File: src/rtl/mac_frame_arbiter.sv
// Frame-granular two-port round-robin arbiter merging two AXI-Stream feeds into one
// registered output stream, with oversize truncation and per-port frame counters.
module mac_frame_arbiter #(
  parameter int DATA_W    = 64,
  parameter int KEEP_W    = DATA_W / 8,
  parameter int MAX_BEATS = 190
) (
  input  logic              clk,
  input  logic              rst_n,
  input  logic [DATA_W-1:0] din0,
  input  logic [KEEP_W-1:0] tkeep0,
  input  logic              tvalid0,
  input  logic              tlast0,
  output logic              tready0,
  input  logic [DATA_W-1:0] din1,
  input  logic [KEEP_W-1:0] tkeep1,
  input  logic              tvalid1,
  input  logic              tlast1,
  output logic              tready1,
  output logic [DATA_W-1:0] out,
  output logic [KEEP_W-1:0] out_keep,
  output logic              outvalid,
  output logic              tlast_out,
  input  logic              out_ready,
  output logic              grant,
  output logic              busy,
  output logic              err_oversize,
  output logic [15:0]       frames0,
  output logic [15:0]       frames1
);

  typedef enum logic [1:0] {IDLE, FWD, DROP} state_t;

  localparam int              CNT_W    = 10;
  localparam logic [CNT_W-1:0] LAST_IDX = CNT_W'(MAX_BEATS - 1);

  state_t             state;
  logic [CNT_W-1:0]   beat_cnt;
  logic               last_grant;

  logic               sel_valid;
  logic               sel_last;
  logic [DATA_W-1:0]  sel_data;
  logic [KEEP_W-1:0]  sel_keep;
  logic               can_load;
  logic               accept;
  logic               at_limit;
  logic               frame_end;

  // Ready is derived from registered state and out_ready only, never from tvalid.
  always_comb begin
    sel_valid = grant ? tvalid1 : tvalid0;
    sel_last  = grant ? tlast1  : tlast0;
    sel_data  = grant ? din1    : din0;
    sel_keep  = grant ? tkeep1  : tkeep0;
    can_load  = !outvalid || out_ready;
    tready0   = 1'b0;
    tready1   = 1'b0;
    case (state)
      FWD: begin
        if (grant) tready1 = can_load;
        else       tready0 = can_load;
      end
      DROP: begin
        if (grant) tready1 = 1'b1;
        else       tready0 = 1'b1;
      end
      default: ;
    endcase
    accept    = sel_valid && (grant ? tready1 : tready0);
    at_limit  = (beat_cnt == LAST_IDX);
    frame_end = (state != IDLE) && accept && sel_last;
    busy      = (state != IDLE);
  end

  always_ff @(posedge clk or negedge rst_n) begin
    if (!rst_n) begin
      state        <= IDLE;
      beat_cnt     <= '0;
      last_grant   <= 1'b1;
      grant        <= 1'b0;
      out          <= '0;
      out_keep     <= '0;
      outvalid     <= 1'b0;
      tlast_out    <= 1'b0;
      err_oversize <= 1'b0;
      frames0      <= '0;
      frames1      <= '0;
    end else begin
      err_oversize <= 1'b0;

      if (state == FWD && accept) begin
        out       <= sel_data;
        out_keep  <= sel_keep;
        outvalid  <= 1'b1;
        tlast_out <= sel_last || at_limit;
      end else if (out_ready) begin
        outvalid <= 1'b0;
      end

      case (state)
        IDLE: begin
          if (tvalid0 || tvalid1) begin
            grant    <= (tvalid0 && tvalid1) ? !last_grant : tvalid1;
            beat_cnt <= '0;
            state    <= FWD;
          end
        end
        FWD: begin
          if (accept) begin
            beat_cnt <= beat_cnt + 1'b1;
            if (!sel_last && at_limit) begin
              err_oversize <= 1'b1;
              state        <= DROP;
            end
          end
        end
        default: ;
      endcase

      // Frame completion is shared by FWD and DROP: the source tlast always closes the frame.
      if (frame_end) begin
        if (grant) frames1 <= frames1 + 16'd1;
        else       frames0 <= frames0 + 16'd1;
        last_grant <= grant;
        state      <= IDLE;
      end
    end
  end

endmodule
File: config.mk
export PLATFORM = ihp-sg13g2
export DESIGN_NAME = mac_frame_arbiter
export DESIGN_NICKNAME = d
export VERILOG_FILES = /design/src/rtl/mac_frame_arbiter.sv
export SDC_FILE = /design/constraint.sdc
export NUM_CORES = 1
export LEC_CHECK = 0
export ABC_AREA = 1
export BUFFER_PORTS_ARGS = -buffer_cell sg13g2_buf_2
export CORE_MARGIN = 24
export CORE_UTILIZATION = 53
export CTS_BUF_LIST = sg13g2_buf_16
export DETAILED_ROUTE_END_ITERATION = 6
export PLACE_DENSITY = 0.89
export SLEW_MARGIN = 30
export SYNTH_ARGS = -nofsm -noshare
export SYNTH_HDL_FRONTEND = slang
export SYNTH_SLANG_ARGS = --single-unit
export TNS_END_PERCENT = 100
File: constraint.sdc
create_clock -name clk -period 3.8 [get_ports clk]
set_input_delay 0.76 -clock clk [delete_from_list [all_inputs] [get_ports clk]]
set_output_delay 0.76 -clock clk [all_outputs]
set_load 0.005 [all_outputs]
== Word level (Yosys, flattened, before mapping) ==
Index checks and enable logic that the tools add are counted.
Word-level totals
  output and inout port bits: 111
  word-level logic and storage cells: 70
  bits in registers: 121
  bits of input ports: 151
Cells by class
  reduce and logical (&&, ||, !) cells: 22
  add/subtract/negate cells: 3
  muxes and demuxes: 25
  bitwise operators: 1
  equal/unequal tests: 8
Operators with widths (count)
  2-to-1 mux 64 bit: 1
  adder 16 x 1 -> 16 bit (second input constant): 2
  2-to-1 mux 10 bit: 2
  one-hot mux 10 bit (2 select lines): 1
  2-to-1 mux 1 bit: 13
  adder 10 x 1 -> 10 bit (second input constant): 1
  == test 10 x 8 -> 1 bit (second input constant): 1
  2-to-1 mux 2 bit: 4
  2-to-1 mux 8 bit: 1
  logical AND 1 bit: 6
  inequality test 3 bit (second input constant): 2
  AND reduction 2 bit: 3
  nonzero test 2 bit: 3
  inequality test 2 bit (second input constant): 2
  one-hot mux 1 bit (2 select lines): 2
  one-hot mux 2 bit (2 select lines): 1
  AND reduction 4 bit: 1
  zero test 1 bit: 3
  logical OR 1 bit: 3
  inequality test 3 x 2 -> 1 bit (second input constant): 1
  AND reduction 3 bit: 1
  nonzero test 3 bit: 1
  == test 2 x 1 -> 1 bit (second input constant): 1
  == test 2 bit (second input constant): 1
  2 further kinds: 2

== Logic depth before layout (Yosys ltp) ==
Gate-level depths: netlist of run 1.
  word-level depth: 10
  mapped depth: 15
  mapped depth without buffers: 15

== Worst setup path before layout of run 1 ==
OpenSTA, ideal clock, no wires.
  path kind: in2reg
  start: input out_ready
  end: register frames0[15]
  path buffers: 1
  slack: 1.842 ns
  data required time: 3.671 ns
  data arrival time: 1.829 ns
  stages: 12
  cell sequence: inv_1 -> nand2_2 -> nand2_2 -> nand2_2 -> nand3_1 -> nand2_2 -> nand2_2 -> buf_8 -> nor3_2 -> nand4_1 -> nor3_2 -> xnor2_1
Between the ends
  longest elaborated chain between the ends: 8
  elaborated cells on any way between the ends: 10
  classes of those cells: 5 x mux; 5 x reduce/logical
RTL lines
  start: declaration: RTL line 24  | input logic out_ready,
  logical OR 1 bit *: RTL line 56  | can_load = !outvalid || out_ready;
  2-to-1 mux 1 bit: RTL line 61  | if (grant) tready1 = can_load;
  one-hot mux 1 bit (2 select lines): RTL line 59  | case (state)
  2-to-1 mux 1 bit *: RTL line 70  | accept = sel_valid && (grant ? tready1 : tready0);
  logical AND 1 bit *: RTL line 70
  logical AND 1 bit * (2 in series): RTL line 72  | frame_end = (state != IDLE) && accept && sel_last;
  AND reduction 2 bit (no source line) *
  end signal: assignment: RTL line 124  | else frames0 <= frames0 + 16'd1;
  end: declaration: RTL line 28  | output logic [15:0] frames0,
Every way passes the cells marked *; elsewhere a longest branch is shown, timed or not.
A chain may end at the register's enable or synchronous reset.

== Worst setup path in the final report of run 1 ==
  start: input out_ready
  end: register out[1]
Between the ends
  longest elaborated chain between the ends: 6
  elaborated cells on any way between the ends: 8
  classes of those cells: 5 x mux; 3 x reduce/logical
RTL lines
  logical OR 1 bit *: RTL line 56
  2-to-1 mux 1 bit: RTL line 61
  one-hot mux 1 bit (2 select lines): RTL line 59
  2-to-1 mux 1 bit *: RTL line 70
  logical AND 1 bit *: RTL line 70
  logical AND 1 bit *: RTL line 92  | if (state == FWD && accept) begin
  end signal: assignment: RTL line 93  | out <= sel_data;
  end: declaration: RTL line 20  | output logic [DATA_W-1:0] out,
Marked as above.

==> flow_metrics.py, run 1 <==
metrics = {
    "setup_path": {
        "cpMostUsedCell": "buf_1",
        "max_stage_delay_ps": 190,
        "end_kind": "register",
        "critPathLaunch": "out_ready",
        "arrival_ps": 2540,
        "cp-endpoint": "out[1]$_DFFE_PN0P_",
        "critPathLaunchType": "input port",
        "critPathKind": "input port to register",
        "cp_slowest_cell": "buf_1",
        "cp.required_ps": 3940,
        "r2r_setup_slack_ps": 1680,
        "crit_fanout": 8,
        "reg2reg_from": "state[0]$_DFFE_PN0P_",
        "r2r_end": "out[1]$_DFFE_PN0P_",
        "path_cells": "buf_2 > inv_1 > nand2_2 > nand2_2 > nand2_2 > nand3_1 > nand2_2 > nand2_1 > buf_1 > buf_1 > buf_1 > buf_1 > buf_1 > buf_1 > nand2_1 > o21ai_1",
        "worstRegToRegCells": 14,
    },
    "clock_tree": {
        "cts_root_buf": "buf_16",
        "cts_resized": 0,
        "ctsLongestPathBuffers": 3,
        "worstSkewPairLatency_ps": 280,
        "cts-hold-fix-buffers": 0,
        "postCtsSetupRepairBufs": 0,
        "clock_sinks": 121,
        "path_clk_slew_ps": 20,
        "cts_tree": "built",
        "htreeDepth": 5,
        "cts_buffers": 49,
    },
    "synthesis": {
        "syn_area_um2": 10400,
        "yosys.cell_types.count": 27,
        "synth.top_cell.area_share_pct": 57.3,
        "avgSynthCellArea_um2": 16.5,
        "synthCells": 627,
        "synthFlopType": "dfrbpq_1",
        "synth_seq_cells": 121,
        "seq_area_frac_synth_pct": 57.3,
        "synthTopCellsByArea": "dfrbpq_1 (57%), o21ai_1 (14%), nand2_1 (6.5%), nand2b_1 (6.3%), xnor2_1 (3.1%)",
        "synth_nets": 778,
        "netlist.top_cell.by_area": "dfrbpq_1",
        "ys_warn_count": 1,
    },
    "route": {
        "wire_per_inst_um": 29.8,
        "routed_via_density": 5.80,
        "drc": 0,
        "drt_wl_total_um": 29100,
        "final_antenna_net_count": 0,
        "vias": 5669,
        "firstDrtPassIters": 5,
        "drt_iter0_drc": 359,
    },
    "sta": {
        "fin_worst_skew_ps": 10.5,
        "rsz0062_at_grt": "no",
        "setup-violations-final": 0,
        "worst_pin_slew_ps": 336,
        "drv_fanout": 1,
        "slew_headroom_pct": 86.6,
        "clock.fmax_mhz": 417,
        "drv_slew": 0,
        "hold_viol": 0,
        "setup_tns_ps": 0,
        "layout_min_cycle_time_ps": 2400,
        "fin_crit_sh_pct": 63.1,
    },
    "placed_design": {
        "place_inst": 922,
        "gp_congestion": 0.634,
        "dp_hpwl_um": 21900,
        "port_buffers": 261,
    },
    "cells_and_area": {
        "fin_nets": 1124,
        "drive_gt1_share_pct": 33.1,
        "final_common_cell": "buf_2",
        "diodes": 0,
        "multiInputGateArea_um2": 3930,
        "fillers": 690,
        "final_cell_mix": "buf_2 (262), o21ai_1 (156), dfrbpq_1 (121), nand2_1 (93), nand2b_1 (72)",
        "fin_cells": 978,
        "register_area_um2": 5930,
        "syn2layout_area_growth_pct": 47.0,
    },
    "grt": {
        "overflow": 0,
        "grt_pass1_wl_um": 43400,
        "grt_start_max_net_pins": 17,
        "grt_pass1_vias": 5736,
        "antenna_found_initial": 0,
        "grt_usage_pct": 10.8,
    },
    "floorplan": {
        "chipWidth_um": 188,
        "nWellTaps": 0,
        "start_util_pct": 54.5,
        "die_area_um2": 35300,
        "core_area_um2": 19000,
        "die_h_um": 188,
        "rows": 36,
        "io_pins": 262,
    },
    "outcome": {
        "outcome": "finished with violations",
        "violations": "fanout limit",
    },
    "power_and_ir_drop": {
        "max-vdd-ir-drop_v": 0.00691,
        "p_total_mw": 6.36,
        "p_per_area_nw_per_um2": 418,
        "leakagePower_nw": 398,
    },
    "worst_hold_path": {
        "hold_class": "register to register",
    },
    "flow_run": {
        "max-cap-violations": 0,
    },
}
[stage by stage]
stage	worst slack (ps)	utilization (%)	cell area, um^2	hold WS [ps]
after floorplan	1840	-	10400	268
after global placement	1330	68.1	13000	268
after detailed placement	1210	68.1	13000	272
after CTS	1430	80.0	15200	277
after global routing	1230	80.0	15200	289
final	1400	80.0	15200	276
[worst min-delay path by stage]
stage / from / end / slack, ps / cells past startpoint
after global routing: frames1[15]$_DFFE_PN0P_ / frames1[15]$_DFFE_PN0P_ / 290 / 1
after global placement: frames1[15]$_DFFE_PN0P_ / frames1[15]$_DFFE_PN0P_ / 270 / 1
after detailed placement: frames1[15]$_DFFE_PN0P_ / frames1[15]$_DFFE_PN0P_ / 270 / 1
after floorplan: frames1[15]$_DFFE_PN0P_ / frames1[15]$_DFFE_PN0P_ / 270 / 1
final: frames1[15]$_DFFE_PN0P_ / frames1[15]$_DFFE_PN0P_ / 280 / 1
after CTS: frames1[15]$_DFFE_PN0P_ / frames1[15]$_DFFE_PN0P_ / 280 / 1
[cell type report]
| cell class | instances | area share (%) |
|---|---|---|
| repair buffers | 330 | 18.9 |
| clock buffers | 49 | 14.6 |
| inverters | 40 | 1.47 |
| clock inverters | 7 | 0.250 |
| multi-input cells | 431 | 25.8 |
| flip-flops and latches | 121 | 39.0 |
[critical path, delay by kind of cell]
kind / cells / cell delay [ps]
compound gates: 1 / 60
buf+inv: 8 / 1130
simple gates: 7 / 580
[kinds of logic (layout without fill, tap and decap cells)]
| kind of cell | count (synthesis) | count (layout) | share of synthesized area, % |
|---|---|---|---|
| AOI/OAI and AO/OA | 171 | 171 | 15.1 |
| xor gates and xnor gates | 26 | 26 | 3.65 |
| buffers and inverters | 75 | 426 | 4.77 |
| DFF | 121 | 121 | 57.3 |
| muxes | 1 | 1 | 0.175 |
| and+or+nand+nor | 233 | 233 | 19.1 |
[metal layers]
metal   vias to the layer above  routed length (um)  track usage, %
Metal3                      181               12900            17.3
Metal1                     2861                   -               -
Metal5                        -                  20               0
Metal4                        8                 944          0.0749
Metal2                     2619               15200            27.1
[report_power, final]
| group | internal [mW] | switching, mW |
|---|---|---|
| Clock | 1.87 | 0.608 |
| Combinational | 0.562 | 0.823 |
| Sequential | 2.33 | 0.169 |
| Total | 4.76 | 1.60 |
[sequential cells by signal, indices dropped and copies added (netlist names), 2 cells and up]
signal    count
state         2
frames0      16
beat_cnt     10
out          64
frames1      16
out_keep      8
[Yosys cell counts (6+ instances only)]
master,n
a21oi_1,12
buf_1,34
dfrbpq_1,121
inv_1,39
nand2_1,93
nand2_2,6
nand2b_1,72
nand3_1,16
nor2_1,20
nor3_1,6
o21ai_1,156
xnor2_1,22
Power figures use the tool's default switching activity.
==> run 2, diff against run 1 <==
--- a/config.mk
+++ b/config.mk
@@ -8,10 +8,10 @@
 export ABC_AREA = 1
 export BUFFER_PORTS_ARGS = -buffer_cell sg13g2_buf_2
 export CORE_MARGIN = 24
-export CORE_UTILIZATION = 53
+export CORE_UTILIZATION = 45
 export CTS_BUF_LIST = sg13g2_buf_16
 export DETAILED_ROUTE_END_ITERATION = 6
-export PLACE_DENSITY = 0.89
+export PLACE_DENSITY = 0.81
 export SLEW_MARGIN = 30
 export SYNTH_ARGS = -nofsm -noshare
 export SYNTH_HDL_FRONTEND = slang
==> constraint.sdc (replaced) <==
create_clock -name clk -period 2.1 [get_ports clk]
set_input_delay 0.42 -clock clk [delete_from_list [all_inputs] [get_ports clk]]
set_output_delay 0.42 -clock clk [all_outputs]
set_load 0.005 [all_outputs]
==> flow_metrics.py, run 2 (synthesis results as in run 1) <==
metrics = {
    "floorplan": {
        "die_h_um": 200,
        "die_area_um2": 39900,
        "io_pins": 262,
        "rows": 39,
        "start_util_pct": 46.4,
        "nWellTaps": 0,
        "chipWidth_um": 200,
        "core_area_um2": 22300,
    },
    "sta": {
        "fin_worst_skew_ps": 4.23,
        "rsz0062_at_grt": "no",
        "worst_pin_slew_ps": 290,
        "clock.fmax_mhz": 587,
        "drv_slew": 0,
        "setup_tns_ps": 0,
        "fin_crit_sh_pct": 81.1,
        "layout_min_cycle_time_ps": 1700,
        "slew_headroom_pct": 88.4,
        "drv_fanout": 1,
        "hold_viol": 0,
        "setup-violations-final": 0,
        "whs_ps": 285,
    },
    "cells_and_area": {
        "finish.utilization_pct": 68.5,
        "fin_nets": 1130,
        "stdcell_area_um2": 15300,
        "final_cell_mix": "buf_2 (266), o21ai_1 (156), dfrbpq_1 (121), nand2_1 (93), nand2b_1 (72)",
        "final_common_cell": "buf_2",
        "fillers": 1030,
        "diodes": 0,
        "largest_register": "out",
        "reg_top3": "out (64), frames0 (16), frames1 (16)",
        "largest_reg_flops": 64,
        "drive_gt1_share_pct": 33.3,
        "syn2layout_area_growth_pct": 47.4,
    },
    "setup_path": {
        "end_kind": "register",
        "r2r_setup_slack_ps": 400,
        "cpMostUsedCell": "nor3_2",
        "max_stage_delay_ps": 310,
        "arrival_ps": 1850,
        "crit_fanout": 5,
        "cp.required_ps": 2250,
        "path_cells": "nand3_1 > nor3_2 > nand2_1 > nor2_1 > nand2_2 > nor3_2 > nand4_1 > nor3_2 > xnor2_1",
        "cpLargestDelayFamily": "simple AND/OR/NAND/NOR gates",
        "critPathKind": "register to register",
        "cp_slowest_cell": "nand4_1",
        "cp_num_buf_inv": 0,
        "critPathLaunchType": "register",
    },
    "clock_tree": {
        "clock_sinks": 121,
        "cts_resized": 0,
        "cts_tree": "built",
        "cts-hold-fix-buffers": 0,
        "path_clk_slew_ps": 20,
        "postCtsSetupRepairBufs": 0,
        "worstSkewPairLatency_ps": 280,
        "ctsLongestPathBuffers": 3,
        "cts_root_buf": "buf_16",
        "cts_buffers": 49,
        "htreeDepth": 5,
    },
    "flow_run": {
        "max-cap-violations": 0,
    },
    "route": {
        "metal4_length_um": 386,
        "vias": 5321,
        "firstDrtPassIters": 4,
        "drt-metal2-wl_um": 14800,
        "drt_iter0_drc": 326,
        "routed_via_density": 5.41,
        "drt_wl_total_um": 27300,
        "drc": 0,
        "final_antenna_net_count": 0,
        "dr_wl_metal3_um": 12000,
        "wire_per_inst_um": 27.7,
    },
    "power_and_ir_drop": {
        "leakagePower_nw": 581,
        "p_total_mw": 11.4,
        "p_per_area_nw_per_um2": 747,
        "max-vdd-ir-drop_v": 0.00707,
    },
    "worst_hold_path": {
        "hold_class": "register to register",
    },
    "outcome": {
        "outcome": "finished with violations",
        "violations": "fanout limit",
    },
    "grt": {
        "grt_pass1_vias": 5517,
        "grt_start_max_net_pins": 17,
        "grt_usage_pct": 8.92,
        "grt_pass1_wl_um": 39700,
        "overflow": 0,
        "antenna_found_initial": 0,
    },
    "placed_design": {
        "gp_congestion": 0.628,
        "dp_hpwl_um": 21600,
        "port_buffers": 261,
        "place_area_um2": 13000,
    },
}
run 2: changes by cell type in the layout (fill, tap and decap cells not counted), sizes merged:
cell | previous run | this run
buf | 379 | 385
run 2: through the flow:
step,setup WS (ps),std cells
global placement,345,928
floorplan,482,627
finish,398,984
detailed placement,306,928
CTS,381,984
global route,224,984
run 2: final timing paths:
check / start / end / cells past startpoint
min in group asynchronous: rst_n / frames0[3]$_DFFE_PN0P_ / 1
worst min register to register: out[60]$_DFFE_PN0P_ / out[60]$_DFFE_PN0P_ / 2
max in group asynchronous: rst_n / out[8]$_DFFE_PN0P_ / 4
worst min-delay path: out[60]$_DFFE_PN0P_ / out[60]$_DFFE_PN0P_ / 2
worst max-delay path: frames0[1]$_DFFE_PN0P_ / frames0[15]$_DFFE_PN0P_ / 9
worst max register to register: frames0[1]$_DFFE_PN0P_ / frames0[15]$_DFFE_PN0P_ / 9
run 2: worst min-delay path, cell delays in order (launching register included):
cell	delay, ps
dfrbpq_1	170
nand2_1	40
o21ai_1	40
run 2: cell type report:
type	count	area (um^2)	share of cell area, %
sequential	121	5930	38.8
multi-input combinational	431	3930	25.7
timing repair buffer	336	2920	19.1
clock buffer	49	2220	14.6
inverter	40	223	1.46
clock inverter	7	38.1	0.250
run 2: routing by layer:
layer	GRT usage (%)	vias to the layer above	part of all wire [%]
Metal2	22.6	2358	54
Metal4	0	2	1.4
Metal5	0	-	0.099
Metal3	14.0	86	44
Metal1	-	2875	-
run 2: power breakdown:
part / internal, mW / switching (mW) / total (mW)
Sequential: 4.22 / 0.289 / 4.51
Combinational: 1.03 / 1.41 / 2.44
Clock: 3.38 / 1.07 / 4.45
Total: 8.63 / 2.77 / 11.4
==> run 3, diff against run 2 <==
--- a/config.mk
+++ b/config.mk
@@ -5,13 +5,13 @@
 export SDC_FILE = /design/constraint.sdc
 export NUM_CORES = 1
 export LEC_CHECK = 0
-export ABC_AREA = 1
+export ABC_AREA = 0
 export BUFFER_PORTS_ARGS = -buffer_cell sg13g2_buf_2
 export CORE_MARGIN = 24
-export CORE_UTILIZATION = 45
+export CORE_UTILIZATION = 50
 export CTS_BUF_LIST = sg13g2_buf_16
 export DETAILED_ROUTE_END_ITERATION = 6
-export PLACE_DENSITY = 0.81
+export PLACE_DENSITY = 0.85
 export SLEW_MARGIN = 30
 export SYNTH_ARGS = -nofsm -noshare
 export SYNTH_HDL_FRONTEND = slang
==> constraint.sdc (replaced) <==
create_clock -name clk -period 1.58 [get_ports clk]
set_input_delay 0.316 -clock clk [delete_from_list [all_inputs] [get_ports clk]]
set_output_delay 0.316 -clock clk [all_outputs]
set_load 0.005 [all_outputs]
==> flow_metrics.py, run 3 <==
metrics = {
    "clock_tree": {
        "cts-hold-fix-buffers": 0,
        "cts_tree": "built",
        "cts_buffers": 49,
        "htreeDepth": 5,
        "cts_root_buf": "buf_16",
        "worstSkewPairLatency_ps": 280,
        "ctsLongestPathBuffers": 3,
        "path_clk_slew_ps": 20,
        "clock_sinks": 121,
    },
    "floorplan": {
        "die_h_um": 193,
        "rows": 37,
        "nWellTaps": 0,
        "die_area_um2": 37100,
        "start_util_pct": 51.7,
        "io_pins": 262,
        "chipWidth_um": 193,
        "core_area_um2": 20200,
    },
    "synthesis": {
        "synthTopCellsByArea": "dfrbpq_1 (57%), o21ai_1 (7.5%), a21oi_1 (6.7%), nor2b_1 (6.4%), nand2_1 (6.1%)",
        "netlist.top_cell.by_area": "dfrbpq_1",
        "syn_area_um2": 10500,
        "synth.top_cell.area_share_pct": 56.7,
        "ys_warn_count": 1,
        "synth_most_common_cell": "dfrbpq_1",
        "yosys.cell_types.count": 29,
        "synth_seq_cells": 121,
        "seq_area_frac_synth_pct": 56.7,
        "synthFlopType": "dfrbpq_1",
        "avgSynthCellArea_um2": 17.3,
        "synthCells": 603,
        "yosys-top-cells-count": "dfrbpq_1 (121), nand2_1 (88), o21ai_1 (86)",
        "synth_nets": 754,
    },
    "route": {
        "drc": 0,
        "drt_wl_total_um": 29000,
        "wire_per_inst_um": 29.9,
        "vias": 5664,
        "final_antenna_net_count": 0,
        "drt_iter0_drc": 326,
        "firstDrtPassIters": 5,
        "routed_via_density": 5.84,
    },
    "setup_path": {
        "end_kind": "output pin",
        "cp.required_ps": 1260,
        "critPathLaunchType": "register",
        "critPathKind": "register to output pin",
        "crit_fanout": 6,
        "worstRegToRegCells": 6,
        "arrival_ps": 1180,
    },
    "outcome": {
        "violations": "fanout limit",
        "outcome": "finished with violations",
    },
    "power_and_ir_drop": {
        "internal-power_mw": 11.5,
        "p_sw_mw": 3.77,
        "p_total_mw": 15.3,
        "leakagePower_nw": 458,
        "p_per_area_nw_per_um2": 988,
        "swShare_pct": 24.7,
        "power.share.clock_pct": 39.2,
        "seq_power_share_pct": 39.3,
        "pwr-share-comb_pct": 21.5,
        "max-vdd-ir-drop_v": 0.0240,
    },
    "placed_design": {
        "place_area_um2": 13200,
        "dp_hpwl_um": 21300,
        "port_buffers": 261,
        "gp_congestion": 0.594,
    },
    "cells_and_area": {
        "fin_nets": 1116,
        "largest_register": "out",
        "stdcell_area_um2": 15400,
        "final_common_cell": "buf_2",
        "final_cell_mix": "buf_2 (273), dfrbpq_1 (121), nand2_1 (88), o21ai_1 (86), a21oi_1 (77)",
        "drive_gt1_share_pct": 34.4,
        "largest_reg_flops": 64,
        "diodes": 0,
        "reg_top3": "out (64), frames0 (16), frames1 (16)",
        "syn2layout_area_growth_pct": 47.6,
        "fillers": 796,
    },
    "sta": {
        "fin_worst_skew_ps": 6.58,
        "fin_crit_sh_pct": 94.5,
        "whs_ps": 205,
        "layout_min_cycle_time_ps": 1490,
        "worst_pin_slew_ps": 295,
        "drv_fanout": 1,
        "setup_tns_ps": 0,
        "drv_slew": 0,
        "setup-violations-final": 0,
        "rsz0062_at_grt": "no",
        "slew_headroom_pct": 88.2,
        "clock.fmax_mhz": 669,
        "hold_viol": 0,
    },
    "flow_run": {
        "max-cap-violations": 0,
    },
    "grt": {
        "grt_usage_pct": 10.2,
        "overflow": 0,
        "grt_start_max_net_pins": 17,
        "antenna_found_initial": 0,
        "grt_pass1_wl_um": 42200,
        "grt_pass1_vias": 5696,
    },
    "worst_hold_path": {
        "hold_depth": 2,
        "hold_class": "input port to register",
    },
}
-- run 3: per-layer routing --
metal,GRT usage [%],routed length (um),vias up
Metal4,0.398,1020,6
Metal3,15.7,12700,179
Metal1,-,-,2872
Metal5,0,6,-
Metal2,25.8,15300,2607
-- run 3: cells by family (layout without fill, tap and decap cells) --
group                     after synthesis  count (layout)  share of synthesized area, %
and+or+nand+nor                       234             234                          19.6
xor gates and xnor gates               35              35                          4.86
DFF                                   121             121                          56.7
AOI/OAI and AO/OA                     168             168                          14.8
muxes                                   2               2                         0.347
buffers and inverters                  43             410                          3.75
-- run 3: stage by stage --
step	setup WS (ps)	cells	util, %
floorplan	241	603	-
global placement	98.7	912	65.1
detailed placement	50.0	912	65.1
CTS	61.3	968	76.3
global route	7.56	970	76.4
finish	86.3	970	76.4
-- run 3: what timing repair did --
action	in CTS	in global routing
gates resized for setup	1	0
pin swaps	0	0
endpoints found under the setup margin	1	1
setup buffers	0	2
-- run 3: path summary, 6_finish.rpt --
| kind | from | end | slack (ps) |
|---|---|---|---|
| worst max-delay path | state[0]$_DFFE_PN0P_ | tready1 | 90 |
| worst min-delay path | tvalid0 | grant$_DFFE_PN0P_ | 200 |
| worst max register to register | state[0]$_DFFE_PN0P_ | frames1[14]$_DFFE_PN0P_ | 150 |
| worst min register to register | out[34]$_DFFE_PN0P_ | out[34]$_DFFE_PN0P_ | 280 |
| max in group asynchronous | rst_n | out[8]$_DFFE_PN0P_ | 800 |
| min in group asynchronous | rst_n | frames0[13]$_DFFE_PN0P_ | 300 |
-- run 3: layout make-up --
type	instances	area, um^2	share of cell area [%]
clock buffers	49	2220	14.4
clock inverters	7	38.1	0.247
inverters	3	16.3	0.106
multi-input cells	439	4140	26.8
flip-flops and latches	121	5930	38.4
repair buffers	351	3090	20.0
-- run 3: critical path, cell delays in order (launching register included) --
cell and delay (ps):
dfrbpq_1 230, nor2b_2 170, a21oi_2 90, buf_1 150, nor2b_2 140, buf_2 120
-- run 3: power groups by stage --
stage	sequential [mW]	clock, mW	combinational (mW)
after floorplan	5.94	0	1.60
after global placement	5.96	0	3.11
after detailed placement	5.99	0	3.19
after CTS	5.99	6.01	3.28
after global routing	6.07	6.17	3.65
final	5.99	5.98	3.28
